[src/rtl/soc_bus_pkg.sv]
// soc_bus_pkg: shared types for the SoC register bus.
// FSM encoding, error read-data codes, request/response bundles.
package soc_bus_pkg;

  typedef enum logic [2:0] {
    ST_IDLE  = 3'd0,
    ST_REQ   = 3'd1,
    ST_RSP   = 3'd2,
    ST_ACK   = 3'd3,
    ST_DRAIN = 3'd4
  } bus_state_e;

  localparam logic [31:0] BAD0_ADD0 = 32'hBAD0_ADD0;
  localparam logic [31:0] BAD0_0E55 = 32'hBAD0_0E55;
  localparam logic [31:0] DEAD_DEAD = 32'hDEAD_DEAD;

  localparam int unsigned CNT_W = 8;

  typedef struct packed {
    logic        we;
    logic [31:0] addr;
    logic [31:0] wdata;
    logic [3:0]  strb;
  } soc_req_t;

  typedef struct packed {
    logic [31:0] rdata;
    logic        err;
  } soc_rsp_t;

endpackage

[src/rtl/caravel_wb_bridge.sv]
// caravel_wb_bridge: Wishbone classic slave -> valid/ready register bus.
// Ports: caravel_wbs_* (WB slave), req_*/rsp_* (SoC bus), err_irq_o/err_count_o.
module caravel_wb_bridge
  import soc_bus_pkg::*;
#(
  parameter logic [31:0] BASE_ADDR      = 32'h3000_0000,
  parameter logic [31:0] ADDR_MASK      = 32'hFFF0_0000,
  parameter int unsigned OFFS_W         = 20,
  parameter int unsigned TIMEOUT_CYCLES = 255
) (
  input  logic              clk_i,
  input  logic              rst_ni,
  input  logic              caravel_wbs_stb_i,
  input  logic              caravel_wbs_cyc_i,
  input  logic              caravel_wbs_we_i,
  input  logic [3:0]        caravel_wbs_sel_i,
  input  logic [31:0]       caravel_wbs_dat_i,
  input  logic [31:0]       caravel_wbs_adr_i,
  output logic              caravel_wbs_ack_o,
  output logic [31:0]       caravel_wbs_dat_o,
  output logic              req_valid_o,
  input  logic              req_ready_i,
  output logic              req_we_o,
  output logic [OFFS_W-1:0] req_addr_o,
  output logic [31:0]       req_wdata_o,
  output logic [3:0]        req_strb_o,
  input  logic              rsp_valid_i,
  input  logic [31:0]       rsp_rdata_i,
  input  logic              rsp_err_i,
  output logic              err_irq_o,
  output logic [7:0]        err_count_o
);

  localparam logic [CNT_W-1:0] TMO_LAST =
    CNT_W'(TIMEOUT_CYCLES - 1);

  bus_state_e        state_q;
  logic [CNT_W-1:0]  tmo_cnt_q;
  logic [7:0]        err_cnt_q;
  logic              ack_q;
  logic              irq_q;
  logic              valid_q;
  logic              we_q;
  logic [31:0]       dat_q;
  logic [31:0]       wdata_q;
  logic [OFFS_W-1:0] addr_q;
  logic [3:0]        strb_q;

  logic              wb_go;
  logic              hit;
  logic              tmo;
  logic              cyc;
  soc_rsp_t          rsp;

  logic              fin_d;
  logic              ferr_d;
  logic [31:0]       fdat_d;

  assign cyc   = caravel_wbs_cyc_i;
  assign wb_go = caravel_wbs_stb_i & cyc;
  assign hit   = (caravel_wbs_adr_i & ADDR_MASK)
              == (BASE_ADDR & ADDR_MASK);
  assign tmo   = tmo_cnt_q == TMO_LAST;
  assign rsp   = '{rdata: rsp_rdata_i,
                   err:   rsp_err_i};

  // Which transitions end in an ack, and with what data.
  // A response in the last budget cycle beats the timeout.
  always_comb begin
    fin_d  = 1'b0;
    ferr_d = 1'b0;
    fdat_d = '0;
    unique case (state_q)
      ST_IDLE: begin
        if (wb_go && !hit) begin
          fin_d  = 1'b1;
          ferr_d = 1'b1;
          fdat_d = BAD0_ADD0;
        end
      end
      ST_REQ: begin
        if (cyc && tmo) begin
          fin_d  = 1'b1;
          ferr_d = 1'b1;
          fdat_d = DEAD_DEAD;
        end
      end
      ST_RSP: begin
        if (cyc && rsp_valid_i) begin
          fin_d  = 1'b1;
          ferr_d = rsp.err;
          if (rsp.err) begin
            fdat_d = BAD0_0E55;
          end else if (!we_q) begin
            fdat_d = rsp.rdata;
          end
        end else if (cyc && tmo) begin
          fin_d  = 1'b1;
          ferr_d = 1'b1;
          fdat_d = DEAD_DEAD;
        end
      end
      default: ;
    endcase
  end

  always_ff @(posedge clk_i or negedge rst_ni) begin
    if (!rst_ni) begin
      state_q   <= ST_IDLE;
      tmo_cnt_q <= '0;
      err_cnt_q <= '0;
      ack_q     <= 1'b0;
      irq_q     <= 1'b0;
      valid_q   <= 1'b0;
      we_q      <= 1'b0;
      dat_q     <= '0;
      wdata_q   <= '0;
      addr_q    <= '0;
      strb_q    <= '0;
    end else begin
      ack_q <= 1'b0;
      irq_q <= 1'b0;

      if (state_q == ST_IDLE && wb_go) begin
        we_q    <= caravel_wbs_we_i;
        strb_q  <= caravel_wbs_sel_i;
        wdata_q <= caravel_wbs_dat_i;
        addr_q  <= caravel_wbs_adr_i[OFFS_W-1:0];
      end

      if (fin_d) begin
        state_q <= ST_ACK;
        ack_q   <= 1'b1;
        dat_q   <= fdat_d;
        valid_q <= 1'b0;
        irq_q   <= ferr_d;
        if (ferr_d && err_cnt_q != 8'hFF) begin
          err_cnt_q <= err_cnt_q + 8'd1;
        end
      end else begin
        unique case (state_q)
          ST_IDLE: begin
            tmo_cnt_q <= '0;
            dat_q     <= '0;
            if (wb_go) begin
              state_q <= ST_REQ;
              valid_q <= 1'b1;
            end
          end
          ST_REQ: begin
            tmo_cnt_q <= tmo_cnt_q + 1'b1;
            if (!cyc) begin
              if (tmo) begin
                state_q <= ST_IDLE;
                valid_q <= 1'b0;
              end else begin
                // An unaccepted request stays up in DRAIN.
                state_q <= ST_DRAIN;
                if (req_ready_i) begin
                  valid_q <= 1'b0;
                end
              end
            end else if (req_ready_i) begin
              state_q <= ST_RSP;
              valid_q <= 1'b0;
            end
          end
          ST_RSP: begin
            tmo_cnt_q <= tmo_cnt_q + 1'b1;
            if (!cyc) begin
              state_q <= (rsp_valid_i || tmo)
                       ? ST_IDLE : ST_DRAIN;
            end
          end
          ST_ACK: begin
            state_q <= ST_IDLE;
            dat_q   <= '0;
          end
          ST_DRAIN: begin
            tmo_cnt_q <= tmo_cnt_q + 1'b1;
            if (tmo) begin
              state_q <= ST_IDLE;
              valid_q <= 1'b0;
            end else if (valid_q) begin
              if (req_ready_i) begin
                valid_q <= 1'b0;
              end
            end else if (rsp_valid_i) begin
              state_q <= ST_IDLE;
            end
          end
          default: begin
            state_q <= ST_IDLE;
            valid_q <= 1'b0;
          end
        endcase
      end
    end
  end

  assign caravel_wbs_ack_o = ack_q;
  assign caravel_wbs_dat_o = dat_q;
  assign req_valid_o       = valid_q;
  assign req_we_o          = we_q;
  assign req_addr_o        = addr_q;
  assign req_wdata_o       = wdata_q;
  assign req_strb_o        = strb_q;
  assign err_irq_o         = irq_q;
  assign err_count_o       = err_cnt_q;

endmodule

[config.mk]
export PLATFORM = asap7
export DESIGN_NAME = caravel_wb_bridge
export DESIGN_NICKNAME = d
export VERILOG_FILES = /design/src/rtl/soc_bus_pkg.sv /design/src/rtl/caravel_wb_bridge.sv
export SDC_FILE = /design/constraint.sdc
export NUM_CORES = 1
export LEC_CHECK = 0
export BUFFER_PORTS_ARGS = -buffer_cell BUFx2_ASAP7_75t_R
export CAP_MARGIN = 20
export CORE_MARGIN = 1
export CORE_UTILIZATION = 52
export CORNER = TC
export DETAILED_ROUTE_END_ITERATION = 8
export GPL_ROUTABILITY_DRIVEN = 0
export GPL_TIMING_DRIVEN = 0
export PLACE_DENSITY = 0.84
export SETUP_SLACK_MARGIN = 40.0
export SLEW_MARGIN = 40
export SYNTH_ARGS = -nofsm -noshare
export SYNTH_HDL_FRONTEND = slang
export SYNTH_SLANG_ARGS = --single-unit
[constraint.sdc]
# times in ps, capacitances in fF
create_clock -name clk_i -period 377 [get_ports clk_i]
set_input_delay 75.4 -clock clk_i [delete_from_list [all_inputs] [get_ports clk_i]]
set_output_delay 75.4 -clock clk_i [all_outputs]
set_load 10 [all_outputs]
======== Word-level counts from Yosys, hierarchy flattened ========
Index checks and enable logic that the tools add are counted.
cells by class
  $add $sub $neg .......................... 2
  eq/ne operators ......................... 13
  mux-type cells .......................... 37
  bitwise logic cells ..................... 2
  reductions and logical operators ........ 17
operators with widths
  kind                                                                      number
  32-bit 2-to-1 mux                                                         7
  32-bit case mux with 3 select lines                                       1
  3-bit 2-to-1 mux                                                          10
  8-bit by 1-bit adder with 8-bit output (second input constant)            2
  8-bit case mux with 2 select lines                                        1
  1-bit 2-to-1 mux                                                          14
  12-bit by 10-bit equality test with 1-bit output (second input constant)  1
  4-bit != test (second input constant)                                     3
  3-bit case mux with 4 select lines                                        1
  8-bit equality test (second input constant)                               1
  8-bit != test (second input constant)                                     1
  3-bit by 2-bit equality test with 1-bit output (second input constant)    2
  3-bit != test (second input constant)                                     2
  1-bit case mux with 3 select lines                                        2
  2-bit AND reduction                                                       3
  1-bit logical AND                                                         5
  5-bit AND reduction                                                       1
  1-bit case mux with 4 select lines                                        1
  2-bit nonzero test                                                        2
  2-bit OR reduction                                                        2
  3-bit by 1-bit equality test with 1-bit output (second input constant)    1
  3-bit equality test (second input constant)                               1
  3-bit zero test                                                           1
  3-bit OR reduction                                                        1
  other kinds (5)                                                           5
word-level totals
  bits in registers ....................... 111
  bits of input ports ..................... 108
  output and inout port bits .............. 100
  word-level logic and storage cells ...... 82

======== Logic depth before layout (Yosys ltp) ========
Gate-level depths: netlist (run 1).
  word-level depth ........................ 7
  mapped depth ............................ 8
  mapped depth without buffers ............ 7

======== Worst setup path before layout (run 1) ========
OpenSTA, ideal clock, no wires.
  path type ............................... flip-flop to flip-flop
  start point ............................. register tmo_cnt_q[4]
  end point ............................... register tmo_cnt_q[2]
  library setup time ...................... 28.1 ps
  arrival time ............................ 321.7 ps
  data required time ...................... 348.9 ps
  path slack .............................. 27.1 ps
  stages on the path, launching flop included .. 9
  buffers on the path ..................... 2
  period minus slack after synthesis ...... 349.9 ps
  cell sequence ........................... DFFASRHQNx1 OR4x1 OR5x1 BUFx3 AOI21x1 AOI211x1 BUFx3 OA211x2 OAI22x1
on the way
  cells in the longest elaborated chain, start to end .. 7
ends and longest elaborated chain
  element                                   line                                              RTL
  from (decl)                               caravel_wb_bridge.sv:38                           logic [CNT_W-1:0] tmo_cnt_q;
  from (signal assigned)                    caravel_wb_bridge.sv:151                          tmo_cnt_q <= tmo_cnt_q + 1'b1;
  from (signal assigned)                    caravel_wb_bridge.sv:169                          tmo_cnt_q <= tmo_cnt_q + 1'b1;
  from (signal assigned)                    caravel_wb_bridge.sv:180                          tmo_cnt_q <= tmo_cnt_q + 1'b1;
  8-bit equality test (*)                   caravel_wb_bridge.sv:63                           assign tmo = tmo_cnt_q == TMO_LAST;
  1-bit logical AND (*)                     caravel_wb_bridge.sv:82, caravel_wb_bridge.sv:97
  1-bit 2-to-1 mux (*)                      caravel_wb_bridge.sv:82, caravel_wb_bridge.sv:97
  1-bit 2-to-1 mux                          caravel_wb_bridge.sv:89                           if (cyc && rsp_valid_i) begin
  1-bit case mux with 3 select lines (*)    caravel_wb_bridge.sv:73                           unique case (state_q)
  1-bit NOT (no source line) (*)            --
  2-bit AND reduction (no source line) (*)  --
Mark *: on every way between the ends. The rest lies on a longest branch, timed or not.
A chain may end at the register's enable or synchronous reset.

======== Worst setup path in the final report (run 1) ========
  start point ............................. register tmo_cnt_q[3]
  end point ............................... register err_cnt_q[7] (netlist: err_count_o[7])
on the way
  cells in the longest elaborated chain, start to end .. 7
  elaborated cells on any way between the ends .. 9
  classes of those cells .................. eq/ne: 1; mux: 5; reduce/logical: 3
ends and longest elaborated chain
  element                                   line                                              RTL
  8-bit equality test (*)                   caravel_wb_bridge.sv:63
  1-bit logical AND (*)                     caravel_wb_bridge.sv:82, caravel_wb_bridge.sv:97
  1-bit 2-to-1 mux (*)                      caravel_wb_bridge.sv:82, caravel_wb_bridge.sv:97
  1-bit 2-to-1 mux                          caravel_wb_bridge.sv:89
  1-bit case mux with 3 select lines        caravel_wb_bridge.sv:73
  1-bit logical AND                         caravel_wb_bridge.sv:137                          if (ferr_d && err_cnt_q != 8'hFF) begin
  2-bit AND reduction (no source line) (*)  --
  to (signal assigned)                      caravel_wb_bridge.sv:138                          err_cnt_q <= err_cnt_q + 8'd1;
  to (decl)                                 caravel_wb_bridge.sv:39                           logic [7:0] err_cnt_q;
Marked as above.

==> results of run 1 <==
-- state kept, by name (all words and copies together) (netlist names) --
| register | flops |
|---|---|
| tmo_cnt_q | 8 |
| err_count_o | 8 |
| req_we_o | 1 |
| req_strb_o | 4 |
| caravel_wbs_ack_o | 1 |
| state_q | 3 |
| req_addr_o | 20 |
| req_valid_o | 1 |
| req_wdata_o | 32 |
| caravel_wbs_dat_o | 32 |
| err_irq_o | 1 |
-- layout make-up --
| type | count | area share |
|---|---|---|
| plain buffers | 27 | 0.0204 |
| well taps | 88 | 0.0248 |
| clock inverters | 5 | 0.00649 |
| flip-flops and latches | 111 | 0.407 |
| tie cells | 111 | 0.0469 |
| multi-input cells | 262 | 0.261 |
| inverters | 126 | 0.0539 |
| clock buffers | 11 | 0.0125 |
| repair buffers | 224 | 0.167 |
-- per-stage QoR --
step	cell area [um2]	util	total power (uW)	hold WS, ps	worst slack [ps]
after CTS	103	0.714	1930	15.3	40.8
final	103	0.720	1940	16.0	45.4
after global placement	99.1	0.689	1720	58.6	13.0
after global routing	103	0.720	1990	12.5	35.7
after floorplan	81.5	-	1500	54.2	39.7
after detailed placement	100	0.696	1740	59.8	9.36
-- synth_stat cells (7+ instances only) --
library cell / instances
AO21x1: 75
OAI21x1: 7
AND2x2: 62
BUFx2: 22
OA21x2: 12
OR4x1: 7
DFFASRHQNx1: 111
AO221x1: 29
NAND2x1: 8
OR3x1: 12
AOI21x1: 7
INVx1: 125
AND3x1: 8
-- power by group through the flow --
| stage | clock, uW | sequential (uW) | combinational, uW |
|---|---|---|---|
| after floorplan | 0 | 565 | 934 |
| after global placement | 0 | 572 | 1150 |
| after detailed placement | 0 | 574 | 1170 |
| after CTS | 189 | 561 | 1180 |
| after global routing | 200 | 565 | 1230 |
| final | 188 | 558 | 1190 |
-- worst min-delay path by stage --
stage                                     startpoint                     endpoint  cells after the start
after global placement    err_count_o[7]$_DFFE_PN0P_   err_count_o[7]$_DFFE_PN0P_                      1
after CTS                                     rst_ni    req_addr_o[6]$_DFFE_PN0P_                      2
final                                         rst_ni    req_addr_o[6]$_DFFE_PN0P_                      2
after floorplan                               rst_ni  caravel_wbs_ack_o$_DFF_PN0_                      0
after detailed placement  err_count_o[7]$_DFFE_PN0P_   err_count_o[7]$_DFFE_PN0P_                      1
after global routing                          rst_ni    req_addr_o[6]$_DFFE_PN0P_                      2
-- timing repair --
item | CTS | global route
pin swaps | 0 | 5
endpoints found under the hold margin | 2 | 0
cloned | 0 | 1
setup endpoints to repair | 45 | 43
hold buffers | 1 | 0
gates resized for setup | 0 | 4
setup buffers | 6 | 7
-- layer usage --
metal  wire [um]  up-vias
M1             -     2273
M3           881      568
M4           257      143
M6             0        0
M5           137        0
M2           537     3235
M7             0        -
-- cell families (layout without fill, tap and decap cells) --
logic type | count (synthesis) | count (layout) | synth area share
other | 1 | 111 | 0.000571
buffers and inverters | 153 | 393 | 0.0992
adders and majority gates | 1 | 1 | 0.00171
and+or+nand+nor | 111 | 111 | 0.133
DFF | 111 | 111 | 0.549
AOI/OAI and AO/OA | 147 | 147 | 0.209
xor gates and xnor gates | 3 | 3 | 0.00666
-- worst max-delay path, stage by stage, from the launching register on --
cell and delay [ps]:
DFFASRHQNx1 69, OR4x1 42, OR5x1 44, BUFx6f 24
NOR2x2 16, AOI221x1 32, BUFx3 36, OR3x1 35
NAND2x1 13
==> flow_summary.ini, run 1 <==
[status]
status = completed

[synth]
synthCells = 527
avgSynthCellArea_um2 = 0.145
synth_async_sr_flop_share = 1.00
yosys-top-cells-area = DFFASRHQNx1, AO21x1, INVx1
synth_ff_type = DFFASRHQNx1
netlist-cell-type-count = 31
synth_top_area_cell = DFFASRHQNx1
synthesis.area_um2 = 76.6
synth_top_area_share = 0.549
ys_ff_latch = 111
seq_area_frac_synth = 0.549
ys_warn_count = 1

[final_layout]
mostFrequentLayoutCells = BUFx2, INVx1, DFFASRHQNx1, TIEHIx1, AO21x1
drive_gt1_frac = 0.413
fin_cells = 965
n_fill_cell = 726
multi_input_area_um2 = 27.0
seq_area_um2 = 42.1
syn_to_final_growth_pct = 35.0
final_nets = 980
layout.cells.most_common = BUFx2
antenna_cells = 0

[clocking]
clkTransAtPathRegs_ps = 32
cts_tree = done
clk_latency_ps = 68
cts_sinks = 111
root_buffer = BUFx4
numCtsBuffers = 9
htreeDepth = 3
cts.path.max_buffers = 2

[sta]
rsz0062_at_grt = yes
setup-violations-final = 0
drv_slew = 0
fin_crit_ps = 332
tns_ps = 0
tightestPinTransition_ps = 64.2
post-route-period-util = 0.880
skew_ps = 4.81
fmax_ghz = 3.02
max_slew_margin = 0.799
hold_viol = 0

[route]
dr.pass1.iters = 4
viasPerCell = 6.44
drc_errors = 0
drtAntennaViolNets = 0
wl_per_cell_um = 1.88
dr_total_vias = 6219
drt_iter0_markers = 231
drt_wl_total_um = 1810

[global_route]
grtUsagem2 = 0.240
grt_max_degree = 36
grt_overflow_total = 0
grt_pass1_wl_um = 2850
top_usage_layer = M2
gr-usage-m3 = 0.224
use_m4 = 0.0348
grt_pass1_vias = 5964
grt_usage = 0.111

[min_path]
min_path_type = primary input to async pin

[placement]
portBuffers = 206
placed_cells = 934
hpwl_um = 1460

[power]
p_leak_uw = 0.0735
p_per_area_mw_per_mm2 = 18800
internal-power_uw = 949
irDropWorstVdd_uv = 4310
p_clk_frac = 0.097
p_sw_uw = 991
p_comb_frac = 0.615
sw_frac_of_total = 0.511
power_frac_seq = 0.288

[floorplanning]
ioPinCount = 208
die_area_um2 = 200
coreArea_um2 = 144
num_rows = 44
die_y_um = 14.1
die-width_um = 14.1
start_util = 0.533

[worst_setup_path]
r2r-end = err_count_o[7]$_DFFE_PN0P_
worstRegToRegCells = 8
ff2ff_setup_slack_ps = 45
cp_data_arrival_time_ps = 381
r2r-start = tmo_cnt_q[3]$_DFFE_PN0P_
critPathCapture = err_count_o[7]$_DFFE_PN0P_
crit_path_start = tmo_cnt_q[3]$_DFFE_PN0P_
critical_path_required_ps = 426
path_max_fanout = 5
crit_type = register to register
end_kind = register
start_kind = register

[flow_run]
max_cap_violations = 0
(Power assumes the default switching activity.)
==> run 2, diff against run 1 <==
Settings changed: PLACE_DENSITY 0.84 to 0.87.
==> flow_summary.ini, run 2 (same netlist as run 1, synthesis figures left out) <==
[clocking]
cts_sinks = 111
clkTransAtPathRegs_ps = 29
cts.path.max_buffers = 2
htreeDepth = 3
hold_buffers = 0
numCtsBuffers = 9
root_buffer = BUFx4
cts_tree = done
clk_latency_ps = 67

[worst_setup_path]
path_max_fanout = 5
end_kind = register
start_kind = register
cp_data_arrival_time_ps = 384
crit_type = register to register
critical_path_required_ps = 425

[status]
status = completed

[placement]
placed_area_um2 = 99.9
portBuffers = 206
hpwl_um = 1370
place_ws_ps = 12.3

[power]
p_comb_frac = 0.619
p_leak_uw = 0.0733
p_clk_frac = 0.093
p_sw_uw = 977
p_total_uw = 1930
power_frac_seq = 0.288
internal-power_uw = 950
p_per_area_mw_per_mm2 = 18700
irDropWorstVdd_uv = 4350
sw_frac_of_total = 0.507

[route]
drt_iter0_markers = 176
route.m4.wl_um = 267
drtAntennaViolNets = 0
top_layer = M5
wl_per_cell_um = 1.81
wl_m3_um = 796
viasPerCell = 6.29
dr_total_vias = 6063
wl_m2_um = 570
drt_wl_total_um = 1740
drc_errors = 0
dr.pass1.iters = 4

[sta]
post-route-period-util = 0.893
fmax_ghz = 2.97
tightestPinTransition_ps = 85.4
rsz0062_at_grt = yes
fin_crit_ps = 337
drv_slew = 0
max_slew_margin = 0.733
fin_ws_ps = 40.4
skew_ps = 5.23
hold_slack_ps = 12.7
setup-violations-final = 0
tns_ps = 0
hold_viol = 0

[global_route]
grt_pass1_vias = 5608
grt_overflow_total = 0
grt_max_degree = 42
grt_usage = 0.106
grt_pass1_wl_um = 2700

[min_path]
min_path_type = primary input to async pin

[flow_run]
max_cap_violations = 0

[floorplanning]
ioPinCount = 208
num_rows = 44
die-width_um = 14.1
die_area_um2 = 200
coreArea_um2 = 144
start_util = 0.533
die_y_um = 14.1

[final_layout]
mostFrequentLayoutCells = BUFx2, INVx1, DFFASRHQNx1, TIEHIx1, AO21x1
final_nets = 980
layout.cells.most_common = BUFx2
antenna_cells = 0
n_fill_cell = 802
fin_area_um2 = 103
drive_gt1_frac = 0.412
syn_to_final_growth_pct = 34.5
-- run 2: area by class of cell --
cell class	count	area, um2	share of cell area
buffer	27	2.10	0.0204
clock buffer	13	1.44	0.0140
clock inverter	2	0.175	0.00170
inverter	126	5.55	0.0539
multi-input combinational	262	27.0	0.262
sequential	111	42.1	0.408
tap	88	2.57	0.0249
tie	111	4.86	0.0471
timing repair buffer	224	17.2	0.167
-- run 2: worst max-delay path, cell delays in order (launching register included) --
cell and delay, ps:
DFFASRHQNx1 67, OR4x1 46, OR5x1 45, BUFx6f 24, OAI21x1 13, AOI221x1 38, BUFx3 35, OR3x1 34
NAND2x1 13
-- run 2: routing by layer --
layer  track usage  vias up
M7               0        -
M6               0        0
M5          0.0433        0
M4          0.0387      130
M3           0.201      478
M2           0.244     3182
M1               -     2273
-- run 2: metrics by stage --
| step | util | instances |
|---|---|---|
| 2_1_floorplan | - | 637 |
| 3_3_place_gp | 0.689 | 931 |
| 3_5_place_dp | 0.695 | 933 |
| 4_1_cts | 0.711 | 956 |
| 5_1_grt | 0.717 | 964 |
| 6_report | 0.717 | 964 |
-- run 2: worst paths after layout --
path,cells past startpoint,to,slack (ps),start
max,8,err_count_o[7]$_DFFE_PN0P_,40,tmo_cnt_q[2]$_DFFE_PN0P_
max reg2reg,8,err_count_o[7]$_DFFE_PN0P_,40,tmo_cnt_q[2]$_DFFE_PN0P_
min in group clk_i,2,caravel_wbs_dat_o[17]$_DFFE_PN0P_,23,rsp_rdata_i[17]
min reg2reg,1,tmo_cnt_q[7]$_DFFE_PN0P_,58,tmo_cnt_q[7]$_DFFE_PN0P_
min,1,req_strb_o[0]$_DFFE_PN0P_,13,rst_ni
max in group asynchronous,2,caravel_wbs_dat_o[4]$_DFFE_PN0P_,275,rst_ni
-- run 2: timing repair --
item                       in CTS  in global routing
pin swaps                       0                  6
cloned                          0                  1
resized for setup               0                  3
setup buffers                   8                  7
setup endpoints to repair      44                 42
-- run 2: power groups by stage --
stage                     logic [uW]  registers [uW]  clock network, uW
after global routing            1230             562                190
after floorplan                  934             565                  0
final                           1190             556                178
after global placement          1160             571                  0
after CTS                       1180             558                180
after detailed placement        1170             573                  0
==> run 3, diff against run 2 <==
Settings changed: CORE_UTILIZATION 52 to 53, CTS_BUF_LIST set to BUFx4_ASAP7_75t_R BUFx8_ASAP7_75t_R, PLACE_DENSITY 0.87 to 0.89.
==> flow_summary.ini, run 3 (same netlist as run 1, synthesis figures left out) <==
[final_layout]
n_fill_cell = 722
multi_input_area_um2 = 27.2
drive_gt1_frac = 0.420
fin_area_um2 = 104
antenna_cells = 0
final_nets = 984
seq_area_um2 = 42.1
mostFrequentLayoutCells = BUFx2, INVx1, DFFASRHQNx1, TIEHIx1, AO21x1
layout.cells.most_common = BUFx2
final_util = 0.729
fin_cells = 969
syn_to_final_growth_pct = 35.5

[clocking]
cts_tree = done
clk_latency_ps = 67
root_buffer = BUFx4
htreeDepth = 3
clkTransAtPathRegs_ps = 32
numCtsBuffers = 9
hold_buffers = 0
cts_sinks = 111
cts.path.max_buffers = 2

[flow_run]
max_cap_violations = 0

[worst_setup_path]
crit_path_start = tmo_cnt_q[3]$_DFFE_PN0P_
path_cells = OR4x1 -> OR5x1 -> BUFx6f -> AOI21x1 -> AOI211x1 -> AND3x4 -> BUFx6f -> AO221x1
cpLargestDelayFamily = simple AND/OR/NAND/NOR gates
path_buf_inv = 2
critical_path_required_ps = 440
end_kind = register
cpPeakStageDelay_ps = 76
start_kind = register
r2r-start = tmo_cnt_q[3]$_DFFE_PN0P_
worst_path_most_repeated_cell = BUFx6f
cp_slowest_cell = DFFASRHQNx1
crit_type = register to register
cp_data_arrival_time_ps = 410
path_max_fanout = 10

[sta]
post-route-period-util = 0.923
tns_ps = 0
fin_crit_ps = 348
skew_ps = 5.42
rsz0062_at_grt = yes
setup-violations-final = 0
hold_viol = 0
fmax_ghz = 2.88
max_slew_margin = 0.679
drv_slew = 0
tightestPinTransition_ps = 103

[power]
p_per_area_mw_per_mm2 = 18900
irDropWorstVdd_uv = 4770
p_leak_uw = 0.0746

[route]
drt_iter0_markers = 286
drc_errors = 0
drt_wl_total_um = 1750
dr_total_vias = 6189
route.m4.wl_um = 238
wl_per_cell_um = 1.80
viasPerCell = 6.39
top_layer = M6
wl_m3_um = 797
drtAntennaViolNets = 0
wl_m2_um = 553
dr.pass1.iters = 4

[floorplanning]
die_area_um2 = 197
num_rows = 44
start_util = 0.538
die_y_um = 14.0
ioPinCount = 208
die-width_um = 14.0
coreArea_um2 = 142

[placement]
portBuffers = 206
placed_area_um2 = 99.7
hpwl_um = 1350
placed_cells = 933

[status]
status = completed

[global_route]
grt_overflow_total = 0
grt_pass1_wl_um = 2690
grt_pass1_vias = 5621
grt_max_degree = 42
grt_usage = 0.106

[min_path]
min_path_type = primary input to async pin
## run 3: changes by cell type in the layout (fill, tap and decap cells not counted), sizes merged
| cell | before | now |
|---|---|---|
| BUF | 264 | 265 |
| INV | 128 | 132 |
## run 3: worst paths after layout
kind                                                endpoint  slack, ps  cells past startpoint
max                         caravel_wbs_dat_o[6]$_DFFE_PN0P_         29                      8
min                                req_strb_o[3]$_DFFE_PN0P_          9                      1
max reg2reg                 caravel_wbs_dat_o[6]$_DFFE_PN0P_         29                      8
min reg2reg                         tmo_cnt_q[7]$_DFFE_PN0P_         58                      1
max in group asynchronous         req_addr_o[10]$_DFFE_PN0P_        282                      2
min in group clk_i         caravel_wbs_dat_o[24]$_DFFE_PN0P_         21                      2
## run 3: metal layers
metal | GRT usage | vias up
M1 | - | 2283
M2 | 0.235 | 3209
M3 | 0.204 | 538
M4 | 0.0301 | 157
M5 | 0.0562 | 2
M6 | 0 | 0
M7 | 0 | -
## run 3: layout make-up
class                           instances  share of cell area
Inverter                              126              0.0537
Tie cell                              111              0.0468
Clock buffer                           10              0.0105
Buffer                                 27              0.0223
Sequential cell                       111               0.405
Clock inverter                          6             0.00520
Tap cell                               88              0.0247
Timing Repair Buffer                  228               0.169
Multi-Input combinational cell        262               0.262
## run 3: stage by stage
step | hold WS, ps | power, uW | worst slack [ps]
floorplan | 54.2 | 1500 | 39.7
global placement | 59.4 | 1730 | 9.65
detailed placement | 60.0 | 1740 | 7.98
CTS | 10.7 | 1920 | 37.3
global route | 6.91 | 2020 | 25.0
finish | 8.58 | 1960 | 29.2
## run 3: worst register-to-register path: stages (launching register included)
cell,delay (ps)
DFFASRHQNx1,76
OR4x1,45
OR5x1,46
BUFx6f,25
AOI21x1,17
AOI211x1,25
AND3x4,50
BUFx6f,26
AO221x1,33
## run 3: report_power, final
part	leakage (uW)	switching (uW)	internal, uW
combinational	0.0546	827	402
clock	0.00195	117	60.7
sequential	0.0181	52.8	503
total	0.0746	996	966
## run 3: timing repair
action / CTS / global route
setup buffers: 9 / 8
gates resized for setup: 0 / 24
setup endpoints to repair: 47 / 45
gates cloned: 1 / 2
pin swaps: 4 / 9
